### config.mk
export PLATFORM = ihp-sg13g2
export DESIGN_NAME = mem_access_unit
export DESIGN_NICKNAME = d
export VERILOG_FILES = /design/src/rtl/mem_access_pkg.sv /design/src/rtl/mem_lane_align.sv /design/src/rtl/mem_access_unit.sv
export SDC_FILE = /design/constraint.sdc
export NUM_CORES = 1
export LEC_CHECK = 0
export BUFFER_PORTS_ARGS = -buffer_cell sg13g2_buf_2
export CAP_MARGIN = 30
export CORE_MARGIN = 22
export CORE_UTILIZATION = 50
export DETAILED_ROUTE_END_ITERATION = 6
export HOLD_SLACK_MARGIN = 0.15
export PLACE_DENSITY_LB_ADDON = 0.3
export SYNTH_ARGS = -nofsm -noshare
export SYNTH_HDL_FRONTEND = slang
export SYNTH_SLANG_ARGS = --single-unit
export TNS_END_PERCENT = 20
### constraint.sdc
create_clock -name clk -period 2.7 [get_ports clk]
set_input_delay 0.27 -clock clk [delete_from_list [all_inputs] [get_ports clk]]
set_output_delay 0.27 -clock clk [all_outputs]
set_load 0.01 [all_outputs]
### src/rtl/mem_access_pkg.sv
// Shared encodings for the memory access stage: op codes, FSM states and
// active-level constants for the external bus.
package mem_access_pkg;

  typedef enum logic [3:0] {
    OP_NOP  = 4'd0,
    OP_LDW  = 4'd1,
    OP_LDH  = 4'd2,
    OP_LDHU = 4'd3,
    OP_LDB  = 4'd4,
    OP_LDBU = 4'd5,
    OP_STW  = 4'd6,
    OP_STH  = 4'd7,
    OP_STB  = 4'd8
  } mem_op_e;

  typedef enum logic [1:0] {
    ST_IDLE   = 2'd0,
    ST_ACCESS = 2'd1,
    ST_DONE   = 2'd2
  } state_e;

  localparam logic RW_READ    = 1'b1;
  localparam logic RW_WRITE   = 1'b0;
  localparam logic LANE_EN    = 1'b1;
  localparam logic LANE_DIS   = 1'b0;
  localparam logic STROBE_ON  = 1'b0;
  localparam logic STROBE_OFF = 1'b1;

  function automatic logic op_is_load(input logic [3:0] op);
    return (op >= OP_LDW) && (op <= OP_LDBU);
  endfunction

endpackage

### src/rtl/mem_lane_align.sv
// Byte-lane steering: alignment check, store lane enables/replication and
// load lane extraction with sign or zero extension.
module mem_lane_align #(
  parameter int DATA_W = 32,
  parameter int BE_W   = DATA_W / 8,
  parameter int OFS_W  = $clog2(BE_W)
) (
  input  logic [3:0]        op,
  input  logic [OFS_W-1:0]  ofs,
  input  logic [DATA_W-1:0] st_data,
  input  logic [3:0]        ld_op,
  input  logic [OFS_W-1:0]  ld_ofs,
  input  logic [DATA_W-1:0] rd_data,
  output logic              is_mem,
  output logic              rd_wr,
  output logic              aligned,
  output logic [BE_W-1:0]   lane_en,
  output logic [DATA_W-1:0] lane_data,
  output logic [DATA_W-1:0] ld_data
);
  import mem_access_pkg::*;

  localparam logic [BE_W-1:0] BE_ONE = {{(BE_W-1){LANE_DIS}}, LANE_EN};
  localparam logic [BE_W-1:0] BE_TWO = {{(BE_W-2){LANE_DIS}}, LANE_EN, LANE_EN};

  logic [15:0] lane16;

  // Low 16 bits after shifting the addressed lane down to bit 0.
  assign lane16 = 16'(rd_data >> {ld_ofs, 3'b000});

  // Decode the incoming op into bus direction, lane enables and store data.
  always_comb begin
    is_mem    = 1'b1;
    rd_wr     = RW_READ;
    aligned   = 1'b1;
    lane_en   = {BE_W{LANE_EN}};
    lane_data = st_data;
    case (op)
      OP_LDW:           aligned = (ofs == {OFS_W{1'b0}});
      OP_LDH, OP_LDHU:  aligned = ~ofs[0];
      OP_LDB, OP_LDBU:  aligned = 1'b1;
      OP_STW: begin
        rd_wr   = RW_WRITE;
        aligned = (ofs == {OFS_W{1'b0}});
      end
      OP_STH: begin
        rd_wr     = RW_WRITE;
        aligned   = ~ofs[0];
        lane_en   = BE_TWO << ofs;
        lane_data = {(DATA_W/16){st_data[15:0]}};
      end
      OP_STB: begin
        rd_wr     = RW_WRITE;
        lane_en   = BE_ONE << ofs;
        lane_data = {BE_W{st_data[7:0]}};
      end
      default: begin
        is_mem  = 1'b0;
        lane_en = {BE_W{LANE_DIS}};
      end
    endcase
  end

  // Extract and extend the load result for the op held during the access.
  always_comb begin
    ld_data = {DATA_W{1'b0}};
    case (ld_op)
      OP_LDW:  ld_data = rd_data;
      OP_LDH:  ld_data = {{(DATA_W-16){lane16[15]}}, lane16};
      OP_LDHU: ld_data = {{(DATA_W-16){1'b0}}, lane16};
      OP_LDB:  ld_data = {{(DATA_W-8){lane16[7]}}, lane16[7:0]};
      OP_LDBU: ld_data = {{(DATA_W-8){1'b0}}, lane16[7:0]};
      default: ld_data = {DATA_W{1'b0}};
    endcase
  end

endmodule

### src/rtl/mem_access_unit.sv
// MEM stage bus master: issues one registered bus transfer per aligned memory
// op, waits for rdy_ with a timeout, and returns the MEM result on out.
module mem_access_unit
  import mem_access_pkg::*;
#(
  parameter int DATA_W  = 32,
  parameter int BE_W    = DATA_W / 8,
  parameter int OFS_W   = $clog2(BE_W),
  parameter int TIMEOUT = 16
) (
  input  logic                    clk,
  input  logic                    reset,
  input  logic                    ex_en,
  input  logic [3:0]              ex_mem_op,
  input  logic [DATA_W-1:0]       ex_mem_wr_data,
  input  logic [DATA_W-1:0]       ex_out,
  input  logic [DATA_W-1:0]       rd_data,
  input  logic                    rdy_,
  output logic [DATA_W-OFS_W-1:0] addr,
  output logic                    as_,
  output logic                    rw,
  output logic [DATA_W-1:0]       wr_data,
  output logic [BE_W-1:0]         byte_en,
  output logic [DATA_W-1:0]       out,
  output logic                    stall,
  output logic                    miss_align,
  output logic                    bus_err
);

  localparam int CNT_W = $clog2(TIMEOUT);
  localparam int AW    = DATA_W - OFS_W;

  state_e             state_r;
  logic [CNT_W-1:0]   wait_cnt_r;
  logic [3:0]         op_r;
  logic [OFS_W-1:0]   ofs_r;

  logic               is_mem_s;
  logic               rd_wr_s;
  logic               aligned_s;
  logic [BE_W-1:0]    lane_en_s;
  logic [DATA_W-1:0]  lane_data_s;
  logic [DATA_W-1:0]  ld_data_s;

  mem_lane_align #(
    .DATA_W (DATA_W),
    .BE_W   (BE_W),
    .OFS_W  (OFS_W)
  ) u_align (
    .op        (ex_mem_op),
    .ofs       (ex_out[OFS_W-1:0]),
    .st_data   (ex_mem_wr_data),
    .ld_op     (op_r),
    .ld_ofs    (ofs_r),
    .rd_data   (rd_data),
    .is_mem    (is_mem_s),
    .rd_wr     (rd_wr_s),
    .aligned   (aligned_s),
    .lane_en   (lane_en_s),
    .lane_data (lane_data_s),
    .ld_data   (ld_data_s)
  );

  // Hold the pipeline from the accept cycle until the transfer leaves ACCESS.
  assign stall = (state_r == ST_ACCESS) ||
                 ((state_r == ST_IDLE) && ex_en && is_mem_s && aligned_s);

  // Transfer FSM with all bus and result outputs registered.
  always_ff @(posedge clk) begin
    if (reset) begin
      state_r    <= ST_IDLE;
      wait_cnt_r <= {CNT_W{1'b0}};
      op_r       <= OP_NOP;
      ofs_r      <= {OFS_W{1'b0}};
      addr       <= {AW{1'b0}};
      as_        <= STROBE_OFF;
      rw         <= RW_READ;
      wr_data    <= {DATA_W{1'b0}};
      byte_en    <= {BE_W{LANE_DIS}};
      out        <= {DATA_W{1'b0}};
      miss_align <= 1'b0;
      bus_err    <= 1'b0;
    end else begin
      miss_align <= 1'b0;
      bus_err    <= 1'b0;
      case (state_r)
        ST_IDLE: begin
          if (ex_en && is_mem_s) begin
            if (aligned_s) begin
              state_r    <= ST_ACCESS;
              wait_cnt_r <= {CNT_W{1'b0}};
              op_r       <= ex_mem_op;
              ofs_r      <= ex_out[OFS_W-1:0];
              addr       <= ex_out[DATA_W-1:OFS_W];
              as_        <= STROBE_ON;
              rw         <= rd_wr_s;
              wr_data    <= lane_data_s;
              byte_en    <= lane_en_s;
            end else begin
              out        <= {DATA_W{1'b0}};
              miss_align <= 1'b1;
            end
          end else if (ex_en) begin
            out <= ex_out;
          end else begin
            out <= {DATA_W{1'b0}};
          end
        end
        ST_ACCESS: begin
          if (!rdy_) begin
            state_r <= ST_DONE;
            as_     <= STROBE_OFF;
            byte_en <= {BE_W{LANE_DIS}};
            out     <= ld_data_s;
          end else if (wait_cnt_r == CNT_W'(TIMEOUT - 1)) begin
            state_r <= ST_DONE;
            as_     <= STROBE_OFF;
            byte_en <= {BE_W{LANE_DIS}};
            out     <= {DATA_W{1'b0}};
            bus_err <= 1'b1;
          end else begin
            wait_cnt_r <= wait_cnt_r + CNT_W'(1);
          end
        end
        ST_DONE: state_r <= ST_IDLE;
        default: state_r <= ST_IDLE;
      endcase
    end
  end

endmodule

# [Word level (Yosys, flattened, before mapping)]
# Index checks and enable logic that the tools add are counted.
[totals] input_bits=104 reg_bits=114 wordCells=96 out_inout_bits=103
[op_classes] shifts=3 n_eq_ne=21 n_bitwise=5 muxes=34 add_sub_neg=1 reduce_logical=20
[op_table] operator="$mux 32" n=5
[op_table] operator="$pmux 32 s5" n=1
[op_table] operator="$pmux 32 s2" n=2
[op_table] operator="$mux 4" n=8
[op_table] operator="$shr 32x5->16" n=1
[op_table] operator="$eq 4x3->1 const B" n=6
[op_table] operator="$eq 4x2->1 const B" n=4
[op_table] operator="$pmux 4 s2" n=2
[op_table] operator="$pmux 4 s3" n=1
[op_table] operator="$reduce_or 3->1" n=4
[op_table] operator="$reduce_and 3->1" n=3
[op_table] operator="$eq 4x1->1 const B" n=2
[op_table] operator="$eq 4x4->1 const B" n=2
[op_table] operator="$mux 1" n=8
[op_table] operator="$mux 2" n=4
[op_table] operator="$reduce_or 8->1" n=1
[op_table] operator="$ne 2x2->1 const B" n=3
[op_table] operator="$reduce_or 6->1" n=1
[op_table] operator="$not 1->1" n=5
[op_table] operator="$reduce_and 5->1" n=1
[op_table] operator="$add 4x1->4 const B" n=1
[op_table] operator="$logic_and 1x1->1" n=4
[op_table] operator="$logic_not 2->1" n=2
[op_table] operator="$pmux 1 s2" n=2
[op_table] operator="11 further kinds" n=11

# [Longest topological paths before layout]
# Gate-level depths: netlist of the first run.
[depth] word_depth=6 depth_mapped=10 mapped_depth_nobuf=6

# [Hierarchy]
# A second synthesis of the first run with hierarchy kept.
[unflattened] hier_cells=804 area_unflattened_um2=12609.1
[by_module_without_submodules] module="mem_access_unit" area_per_inst_um2=10233.1 instances=1 cells_each=592 seq_area_each_um2=5584.7
[by_module_without_submodules] module="mem_lane_align" area_per_inst_um2=2376.0 instances=1 cells_each=212 seq_area_each_um2=0.0

# [Least setup slack after synthesis of the first run]
# OpenSTA, ideal clock, no wires.
[synth_path] path_type="input port to flip-flop" start="input port ex_mem_op[0]" end="register op_r[2]" path_buffers=4 t_required_ps=2574 cell_stages=9 slack_ps=1360 setup_ps=126 t_arrival_ps=1214 path_cell_list="buf_8 -> nor3_2 -> a22oi_1 -> a221oi_1 -> buf_8 -> buf_16 -> buf_16 -> nand2_2 -> a21oi_2"
[synth_between] elab_chain_cells=5 elab_cells_between_ends=15 classes_between="eq/ne (8); mux (2); reduce/logical (5)"
[synth_rtl] element="start, declared" line_no="mem_access_unit.sv:14" rtl="input logic [3:0] ex_mem_op,"
[synth_rtl] element="$eq 4x1->1 (tied with other cells)" line_no="mem_lane_align.sv:38" rtl="case (op)"
[synth_rtl] element="$reduce_or 8->1 (no line)"
[synth_rtl] element="$mux 1" line_no="mem_lane_align.sv:38"
[synth_rtl] element="$logic_and 1x1->1" line_no="mem_access_unit.sv:88" rtl="if (ex_en && is_mem_s) begin"
[synth_rtl] element="$reduce_and 3->1 (no line) *"
[synth_rtl] element="end signal, assigned" line_no="mem_access_unit.sv:92" rtl="op_r <= ex_mem_op;"
[synth_rtl] element="end, declared" line_no="mem_access_unit.sv:35" rtl="logic [3:0] op_r;"
# Mark *: on every way between the ends. The rest lies on a longest branch, timed or not.
# A chain may end at the register's enable or synchronous reset.

# [Final worst setup path of the first run]
[layout_path] start="input port ex_mem_op[0]" end="register addr[7]"
[layout_between] elab_chain_cells=5 elab_cells_between_ends=15 classes_between="eq/ne (8); mux (2); reduce/logical (5)"
[layout_rtl] element="$eq 4x1->1 (tied with other cells)" line_no="mem_lane_align.sv:38"
[layout_rtl] element="$reduce_or 8->1 (no line)"
[layout_rtl] element="$mux 1" line_no="mem_lane_align.sv:38"
[layout_rtl] element="$logic_and 1x1->1" line_no="mem_access_unit.sv:88"
[layout_rtl] element="$reduce_and 3->1 (no line) *"
[layout_rtl] element="end signal, assigned" line_no="mem_access_unit.sv:75" rtl="addr <= {AW{1'b0}};"
[layout_rtl] element="end signal, assigned" line_no="mem_access_unit.sv:94" rtl="addr <= ex_out[DATA_W-1:OFS_W];"
[layout_rtl] element="end, declared" line_no="mem_access_unit.sv:19" rtl="output logic [DATA_W-OFS_W-1:0] addr,"
# Marked as above.

==> flow_summary.yaml, run 1 <==
setup_path:
  crit_fanout: 8
  crit_path_end_kind: "register"
  crit_path_start_kind: "input port"
  cp.arrival_ns: 2.40
  max_stage_delay_ns: 0.37
  criticalPathCategory: "input port to register"
  worst-path-stages: 10
  crit_family: "buffers and inverters"
  slowest_stage: "dlygate4sd3_1"
  worstPathRequired_ns: 2.95
  critical_path_buf_inv_count: 5
  worst_r2r_path_depth: 8
  reg2reg_slack_ns: 0.92
  path_cells: "dlygate4sd3_1 > buf_2 > nor3_2 > nand2_1 > a221oi_1 > buf_1 > buf_1 > nand2_2 > a21oi_2 > dlygate4sd3_1"
routing:
  avgRoutedWirePerCell_um: 27.7
  first_iter_violations: 491
  vias: 6675
  ant_nets: 0
  firstDrtPassIters: 5
  routed_wirelength_um: 32300
  route.detailed.drc: 0
  viasPerCell: 5.71
power_and_ir_drop:
  p_int_uw: 4430
  leakagePower_uw: 0.551
  power.total_uw: 5460
  p_sw_share_pct: 19.0
  switchingPower_uw: 1040
  p_comb_share_pct: 10.0
  p_seq_share_pct: 44.7
  vdd_drop_max_v: 0.00528
  pwr-share-clk_pct: 45.2
  pwr_density_cell_nw_per_um2: 329
timing:
  rsz0062_at_grt: "no"
  final-setup-viol-count: 0
  tightestPinTransition_ns: 0.376
  slew_violations: 0
  max_freq_mhz: 463
  relSlewSlack_pct: 85.0
  drv_fanout: 1
  finalSetupTns_ns: 0
  final-hold-violation-count: 0
  period_needed_ns: 2.16
  hold_ws_ns: 0.173
  skew_ns: 0.00831
  finalCritPeriodShare_pct: 79.9
layout:
  final_cells: 1168
  fillers: 1065
  regArea_um2: 5580
  insertedDiodeCount: 0
  multi_input_area_um2: 5310
  nets: 1260
  drive_gt1_share_pct: 24.2
  fin_util_pct: 71.3
  syn_to_final_growth_pct: 39.6
clock_network:
  cts_resized: 0
  htree_levels: 5
  cts_tree: "built"
  cts_made_buffers: 49
  cts-root-buf: "buf_8"
  clock_sinks: 114
  insertion_delay_ns: 0.37
  clkSlewWorstSetupHoldPaths_ns: 0.02
  clockBufferDepth: 3
logic_synthesis:
  synth_area_um2: 11900
  synth_area_per_cell_um2: 16.4
  synth_cell_types: 33
  ys_warn_count: 1
  synth-seq-cells: 114
  synth_cells: 726
  yosys_most_used_dff: "dfrbpq_1"
  yosysSeqAreaShare_pct: 46.9
placed_design:
  dp_hpwl_um: 24400
  place.port_buffers: 206
  gp_congestion: 0.570
  dp.cells: 1061
grt:
  gr-total-overflow: 0
  grt_pass1_wl_um: 48600
  grt_antenna_before_repair: 0
  grt_max_degree: 17
  track_usage_pct: 11.0
  grt_pass1_vias: 6914
hold_path:
  min_path_cells: 4
  hold_path.class: "input port to register"
floorplan:
  die-height_um: 198
  tap_cells: 0
  ios: 207
  dieWidth_um: 198
  die_area_um2: 39300
  row_count: 40
  coreArea_um2: 23300
  start_util_pct: 51.1
run_status:
  failed_checks: "fanout limit"
  status: "complete, but fails checks"
run:
  max-cap-violations: 0
what timing repair did:
item / CTS / global route
hold endpoints to repair: 46 / 0
setup buffers: 0 / 0
hold buffers: 44 / 0
per-layer routing:
metal | GRT usage (%) | vias to the layer above | routed length (µm)
Metal5 | 0 | - | 0
Metal4 | 0.887 | 0 | 1800
Metal3 | 16.8 | 221 | 13900
Metal2 | 27.6 | 3072 | 16600
Metal1 | - | 3382 | -
final cells by class:
class,instances,area share [%]
Clock buffer,49,9.05
Clock inverter,14,0.459
Inverter,17,0.557
Multi-Input combinational cell,524,32.0
Sequential cell,114,33.6
Tie cell,114,4.98
Timing Repair Buffer,336,19.4
stage by stage:
| stage | instance area [µm²] | setup WS [ns] |
|---|---|---|
| 2_1_floorplan | 12700 | 1.36 |
| 3_3_place_gp | 14300 | 0.838 |
| 3_5_place_dp | 14300 | 0.828 |
| 4_1_cts | 16600 | 0.542 |
| 5_1_grt | 16600 | 0.410 |
| 6_report | 16600 | 0.542 |
placed cells by master (no fill, tap or decap), types with 3 or more instances in the layout:
| cell type | n |
|---|---|
| inv_1 | 31 |
| or2_1 | 3 |
| mux2_1 | 32 |
| nor2_1 | 84 |
| nand2_1 | 121 |
| buf_8 | 33 |
| buf_2 | 209 |
| buf_1 | 83 |
| nand2b_1 | 14 |
| mux4_1 | 8 |
| nor3_1 | 59 |
| a22oi_1 | 29 |
| o21ai_1 | 8 |
| a221oi_1 | 33 |
| dlygate4sd3_1 | 44 |
| tiehi | 114 |
| dfrbpq_1 | 114 |
| nand4_1 | 6 |
| a21oi_2 | 12 |
| and3_1 | 10 |
| buf_16 | 16 |
| nor2b_1 | 17 |
| nand2_2 | 11 |
| a21oi_1 | 43 |
| nand3_1 | 21 |
Yosys cell counts, types with 3 or more instances:
| cell type | number | area share, % |
|---|---|---|
| nand2_1 | 121 | 7.4 |
| dfrbpq_1 | 114 | 47 |
| nor2_1 | 84 | 5.1 |
| nor3_1 | 59 | 4.5 |
| a21oi_1 | 43 | 3.3 |
| a221oi_1 | 33 | 4.0 |
| mux2_1 | 32 | 4.9 |
| a22oi_1 | 29 | 2.6 |
| buf_1 | 28 | 1.7 |
| nand3_1 | 21 | 1.6 |
| buf_2 | 17 | 1.3 |
| inv_1 | 17 | 0.78 |
| nor2b_1 | 17 | 1.3 |
| buf_8 | 14 | 2.8 |
| nand2b_1 | 14 | 1.1 |
| a21oi_2 | 12 | 1.5 |
| nand2_2 | 11 | 1.0 |
| and3_1 | 10 | 1.1 |
| buf_4 | 9 | 1.1 |
| mux4_1 | 8 | 2.6 |
| o21ai_1 | 8 | 0.61 |
| nand4_1 | 6 | 0.55 |
| or2_1 | 3 | 0.23 |
worst reg2reg max path: stages, from the launching register on:
cell	delay [ns]
dfrbpq_1	0.21
nor2b_1	0.12
nand2b_1	0.14
a221oi_1	0.23
buf_1	0.30
buf_1	0.17
nand2_2	0.07
a21oi_2	0.05
dlygate4sd3_1	0.36
flip-flops by register name (all words and copies together) (netlist names), 2 cells and up:
signal / cells
out: 32
op_r: 4
byte_en: 4
ofs_r: 2
wait_cnt_r: 4
wr_data: 32
addr: 30
state_r: 2
kinds of logic after synthesis:
group	share of synthesized area, %
other	0.0610
buffers and inverters	8.41
DFF	46.9
muxes	7.44
and+or+nand+nor	24.7
xor gates and xnor gates	0.244
AOI/OAI and AO/OA	12.2
power groups by stage:
stage	clock (µW)	combinational, µW	sequential (µW)
floorplan	0	302	2470
global placement	0	491	2460
detailed placement	0	496	2460
CTS	2480	539	2440
global route	2570	603	2450
finish	2470	547	2450
path summary, 6_finish.rpt:
check / startpoint / to
max: ex_mem_op[0] / addr[7]
min: ex_mem_wr_data[25] / wr_data[25]
max reg2reg: state_r[0] / addr[7]
min reg2reg: addr[1] / addr[1]
(Power assumes the default switching activity.)
==> run 2, diff against run 1 <==
- CORE_UTILIZATION: 50 -> 49
- clock period: 2.7 -> 1.75 ns (I/O delays scaled with it)
==> run 2 against run 1 <==
Count of clock-buffer cells in the layout did not move. The flow still finishes with violations (fanout limit). Flip-flop and latch count did not move. Final cell count rose by 3.8%.
==> flow_summary.yaml, run 2 (synthesis results as in run 1) <==
routing:
  dr_wl_metal4_um: 2910
  routed_wirelength_um: 36800
  ant_nets: 0
  first_iter_violations: 685
  wl_metal2_um: 18900
  avgRoutedWirePerCell_um: 30.4
  vias: 7236
  wl_metal3_um: 14900
  viasPerCell: 5.97
  route.detailed.drc: 0
  firstDrtPassIters: 4
setup_path:
  slowest_stage: "dlygate4sd3_1"
  crit_path_start_kind: "register"
  worstPathRequired_ns: 2.00
  worst_r2r_path_depth: 9
  path_cells: "nor2b_2 > nand2b_1 > a221oi_1 > buf_2 > buf_2 > buf_2 > nand2_1 > a21oi_1 > dlygate4sd3_1"
  cp_common_cell: "buf_2"
  r2r_start: "state_r[0]"
  crit_path_end_kind: "register"
  reg2reg_slack_ns: 0.07
  crit_fanout: 8
  cp.arrival_ns: 1.92
  rr_endpoint: "addr[26]"
  max_stage_delay_ns: 0.41
  criticalPathCategory: "register to register"
timing:
  hold_ws_ns: 0.157
  slew_violations: 0
  final-hold-violation-count: 0
  finalSetupTns_ns: 0
  rsz0062_at_grt: "no"
  period_needed_ns: 1.68
  drv_fanout: 1
  relSlewSlack_pct: 81.6
  final-setup-viol-count: 0
  skew_ns: 0.0126
  max_freq_mhz: 596
  finalCritPeriodShare_pct: 95.9
  tightestPinTransition_ns: 0.461
floorplan:
  ios: 207
  coreArea_um2: 24100
  dieWidth_um: 200
  die_area_um2: 39900
  tap_cells: 0
  row_count: 41
  start_util_pct: 49.4
  die-height_um: 200
layout:
  nets: 1304
  insertedDiodeCount: 0
  final_common_cell: "buf_2"
  regArea_um2: 5580
  fillers: 1083
  layout_common_cells: "buf_2, nand2_1, dfrbpq_1, tiehi, nor2_1"
  fin_util_pct: 71.8
  final_cells: 1212
  syn_to_final_growth_pct: 45.3
  multi_input_area_um2: 5320
  drive_gt1_share_pct: 24.7
  top_regs: "out (32), wr_data (32), addr (30)"
clock_network:
  clockBufferDepth: 3
  clkSlewWorstSetupHoldPaths_ns: 0.03
  cts-root-buf: "buf_8"
  cts_made_buffers: 49
  cts_tree: "built"
  htree_levels: 5
  clock_sinks: 114
  insertion_delay_ns: 0.37
grt:
  gr-total-overflow: 0
  grt_max_degree: 17
  grt_antenna_before_repair: 0
  track_usage_pct: 12.2
  grt_pass1_vias: 7243
  grt_pass1_wl_um: 53900
placed_design:
  gp_congestion: 0.565
  dp_hpwl_um: 25200
  dp.cells: 1070
  place.port_buffers: 206
run:
  max-cap-violations: 0
power_and_ir_drop:
  power.total_uw: 8570
  leakagePower_uw: 0.572
  pwr_density_cell_nw_per_um2: 496
  vdd_drop_max_v: 0.00470
hold_path:
  hold_path.class: "input port to register"
  min_path_cells: 5
  min-delay-start: "ex_out[1]"
  hold_end: "byte_en[0]"
run_status:
  status: "complete, but fails checks"
  failed_checks: "fanout limit"
run 2: critical path, delay by kind of cell, from the launching register on:
kind / cells / cell delay, ns
buf+inv: 4 / 0.83
simple gates: 3 / 0.29
flops: 1 / 0.22
compound gates: 2 / 0.22
run 2: metal layers:
layer / part of all wire [%] / track usage [%]
Metal3: 41 / 17.4
Metal2: 51 / 31.7
Metal4: 7.9 / 1.51
Metal5: 0.17 / 0
run 2: through the flow:
step	worst slack (ns)	instance area [µm²]
5_1_grt	0.00296	17300
4_1_cts	0.0546	17300
2_1_floorplan	0.505	12700
3_5_place_dp	0.128	14400
3_3_place_gp	0.192	14400
6_report	0.0719	17300
run 2: how the worst max path moves through the flow:
stage                 startpoint       end  slack, ns
floorplan           ex_mem_op[0]   op_r[2]       0.51
global placement    ex_mem_op[1]   out[20]       0.19
detailed placement  ex_mem_op[1]  addr[20]       0.13
CTS                   state_r[0]  addr[28]       0.05
global route          state_r[0]  addr[26]      0.003
finish                state_r[0]  addr[26]       0.07
run 2: where the power goes:
part	total, µW	internal, µW	switching (µW)
logic	930	435	495
registers	3780	3720	60.1
clock network	3860	2730	1130
total	8570	6880	1690
run 2: layout make-up:
| class | count | share of cell area, % |
|---|---|---|
| clock buffer | 49 | 8.70 |
| clock inverter | 14 | 0.441 |
| inverter | 17 | 0.535 |
| multi-input combinational | 524 | 30.7 |
| sequential | 114 | 32.3 |
| tie | 114 | 4.78 |
| timing repair buffer | 380 | 22.5 |
run 2: what timing repair did:
item,CTS,global route
hold buffers,76,0
setup buffers,0,3
resized for setup,0,4
hold endpoints to repair,102,0
endpoints found under the setup margin,0,6
==> run 3, diff against run 2 <==
- CELL_PAD_IN_SITES_DETAIL_PLACEMENT: default -> 1
- CELL_PAD_IN_SITES_GLOBAL_PLACEMENT: default -> 1
- CORE_UTILIZATION: 49 -> 38
==> run 3 against run 2 <==
The run still ends with fanout limit unresolved. Utilization is 16 points lower. Global-route usage is 2.0 points lower. Fmax shrank 0.20%. Sequential share of layout area grew 0.051 points. Non-clock buffer count fell by 6. First-iteration DRC count down 41%. Wire length is 2.6% higher. Flip-flop and latch count did not move. Combinational power rose by 0.9%. Clock skew shrank 0.0046 ns. Worst setup slack lost 0.0034 ns.
==> flow_summary.yaml, run 3 (synthesis results as in run 1) <==
run_status:
  status: "complete, but fails checks"
  failed_checks: "fanout limit"
setup_path:
  criticalPathCategory: "input port to register"
  path_cells: "dlygate4sd3_1 > buf_2 > nor2_1 > a22oi_1 > a221oi_1 > buf_4 > buf_1 > buf_1 > nor2_1 > nor3_1"
  max_stage_delay_ns: 0.37
  startpoint: "ex_out[0]"
  worstPathRequired_ns: 1.98
  crit_fanout: 8
  cp.arrival_ns: 1.91
  slowest_stage: "dlygate4sd3_1"
  r2r_start: "state_r[0]"
  crit_path_end_kind: "register"
  crit_path_start_kind: "input port"
  worst_r2r_path_depth: 8
layout:
  top_regs: "out (32), wr_data (32), addr (30)"
  final_common_cell: "buf_2"
  stdcell_area_um2: 17300
  layout_common_cells: "buf_2, nand2_1, dfrbpq_1, tiehi, nor2_1"
  syn_to_final_growth_pct: 45.1
  drive_gt1_share_pct: 24.6
  insertedDiodeCount: 0
  nets: 1298
grt:
  grt_pass1_wl_um: 55600
  gr-total-overflow: 0
  grt_max_degree: 17
  grt_antenna_before_repair: 0
  grt_pass1_vias: 7305
  track_usage_pct: 10.2
hold_path:
  min_path_cells: 5
  min-delay-start: "ex_out[1]"
  hold_path.class: "input port to register"
timing:
  finalSetupTns_ns: 0
  drv_fanout: 1
  slew_violations: 0
  period_needed_ns: 1.68
  max_freq_mhz: 595
  skew_ns: 0.00798
  hold_ws_ns: 0.164
  relSlewSlack_pct: 81.1
  final-setup-viol-count: 0
  tightestPinTransition_ns: 0.474
  finalCritPeriodShare_pct: 96.1
  finalWorstSetupSlack_ns: 0.0685
  final-hold-violation-count: 0
  rsz0062_at_grt: "yes"
placed_design:
  gp_congestion: 0.552
  placed_area_um2: 14500
  place.port_buffers: 206
  pre_cts_ws_ns: 0.0879
  dp_hpwl_um: 27700
power_and_ir_drop:
  pwr_density_cell_nw_per_um2: 495
  leakagePower_uw: 0.853
  power.total_uw: 8550
  vdd_drop_max_v: 0.0153
clock_network:
  cts_tree: "built"
  cts-root-buf: "buf_8"
  clockBufferDepth: 3
  insertion_delay_ns: 0.37
  clkSlewWorstSetupHoldPaths_ns: 0.02
  htree_levels: 5
  cts_made_buffers: 49
  clock_sinks: 114
floorplan:
  ios: 207
  tap_cells: 0
  row_count: 46
  dieWidth_um: 221
  start_util_pct: 38.8
  die-height_um: 221
  die_area_um2: 48800
  coreArea_um2: 30700
run:
  max-cap-violations: 0
routing:
  firstDrtPassIters: 5
  ant_nets: 0
  route.detailed.drc: 0
  viasPerCell: 5.65
  routed_wirelength_um: 37800
  vias: 6817
  first_iter_violations: 401
  avgRoutedWirePerCell_um: 31.3
==> run 3: metrics by stage <==
step | utilization (%) | instances
final | 56.2 | 1206
after global routing | 56.2 | 1206
after CTS | 56.1 | 1202
after detailed placement | 47.3 | 1070
after global placement | 47.3 | 1070
after floorplan | - | 839
==> run 3: worst paths after layout <==
check        slack [ns]             to
max                0.07    wr_data[13]
min                0.16     byte_en[0]
max reg2reg        0.19    wr_data[13]
min reg2reg        0.29  wait_cnt_r[3]
==> run 3: area by class of cell <==
| cell class | count | area [µm²] |
|---|---|---|
| clock buffer | 49 | 1500 |
| inverter | 17 | 92.5 |
| tie | 114 | 827 |
| timing repair buffer | 374 | 3870 |
| multi-input combinational | 524 | 5310 |
| fill | 2063 | 13400 |
| sequential | 114 | 5580 |
| clock inverter | 14 | 76.2 |
==> run 3: report_power, final <==
part           internal, µW  switching (µW)
registers              3720            59.6
logic                   440             498
clock network          2730            1110
==> run 3: routing by layer <==
| metal | part of all wire (%) | track usage, % | wire [µm] | vias up |
|---|---|---|---|---|
| Metal4 | 3.4 | 0.420 | 1280 | 0 |
| Metal5 | 0 | 0 | 0 | - |
| Metal2 | 55 | 27.0 | 20900 | 3196 |
| Metal3 | 41 | 14.9 | 15600 | 149 |
| Metal1 | - | - | - | 3472 |
==> run 3: timing repair <==
| item | 4_1_cts | 5_1_grt |
|---|---|---|
| setup endpoints to repair | 0 | 2 |
| gates resized for setup | 0 | 1 |
| hold buffers | 69 | 1 |
| setup buffers | 0 | 3 |
| hold endpoints to repair | 103 | 1 |
==> run 3: critical path, delay by kind of cell <==
family          cells  cell delay (ns)
buf+inv             5             1.04
simple gates        3             0.34
compound gates      2             0.34
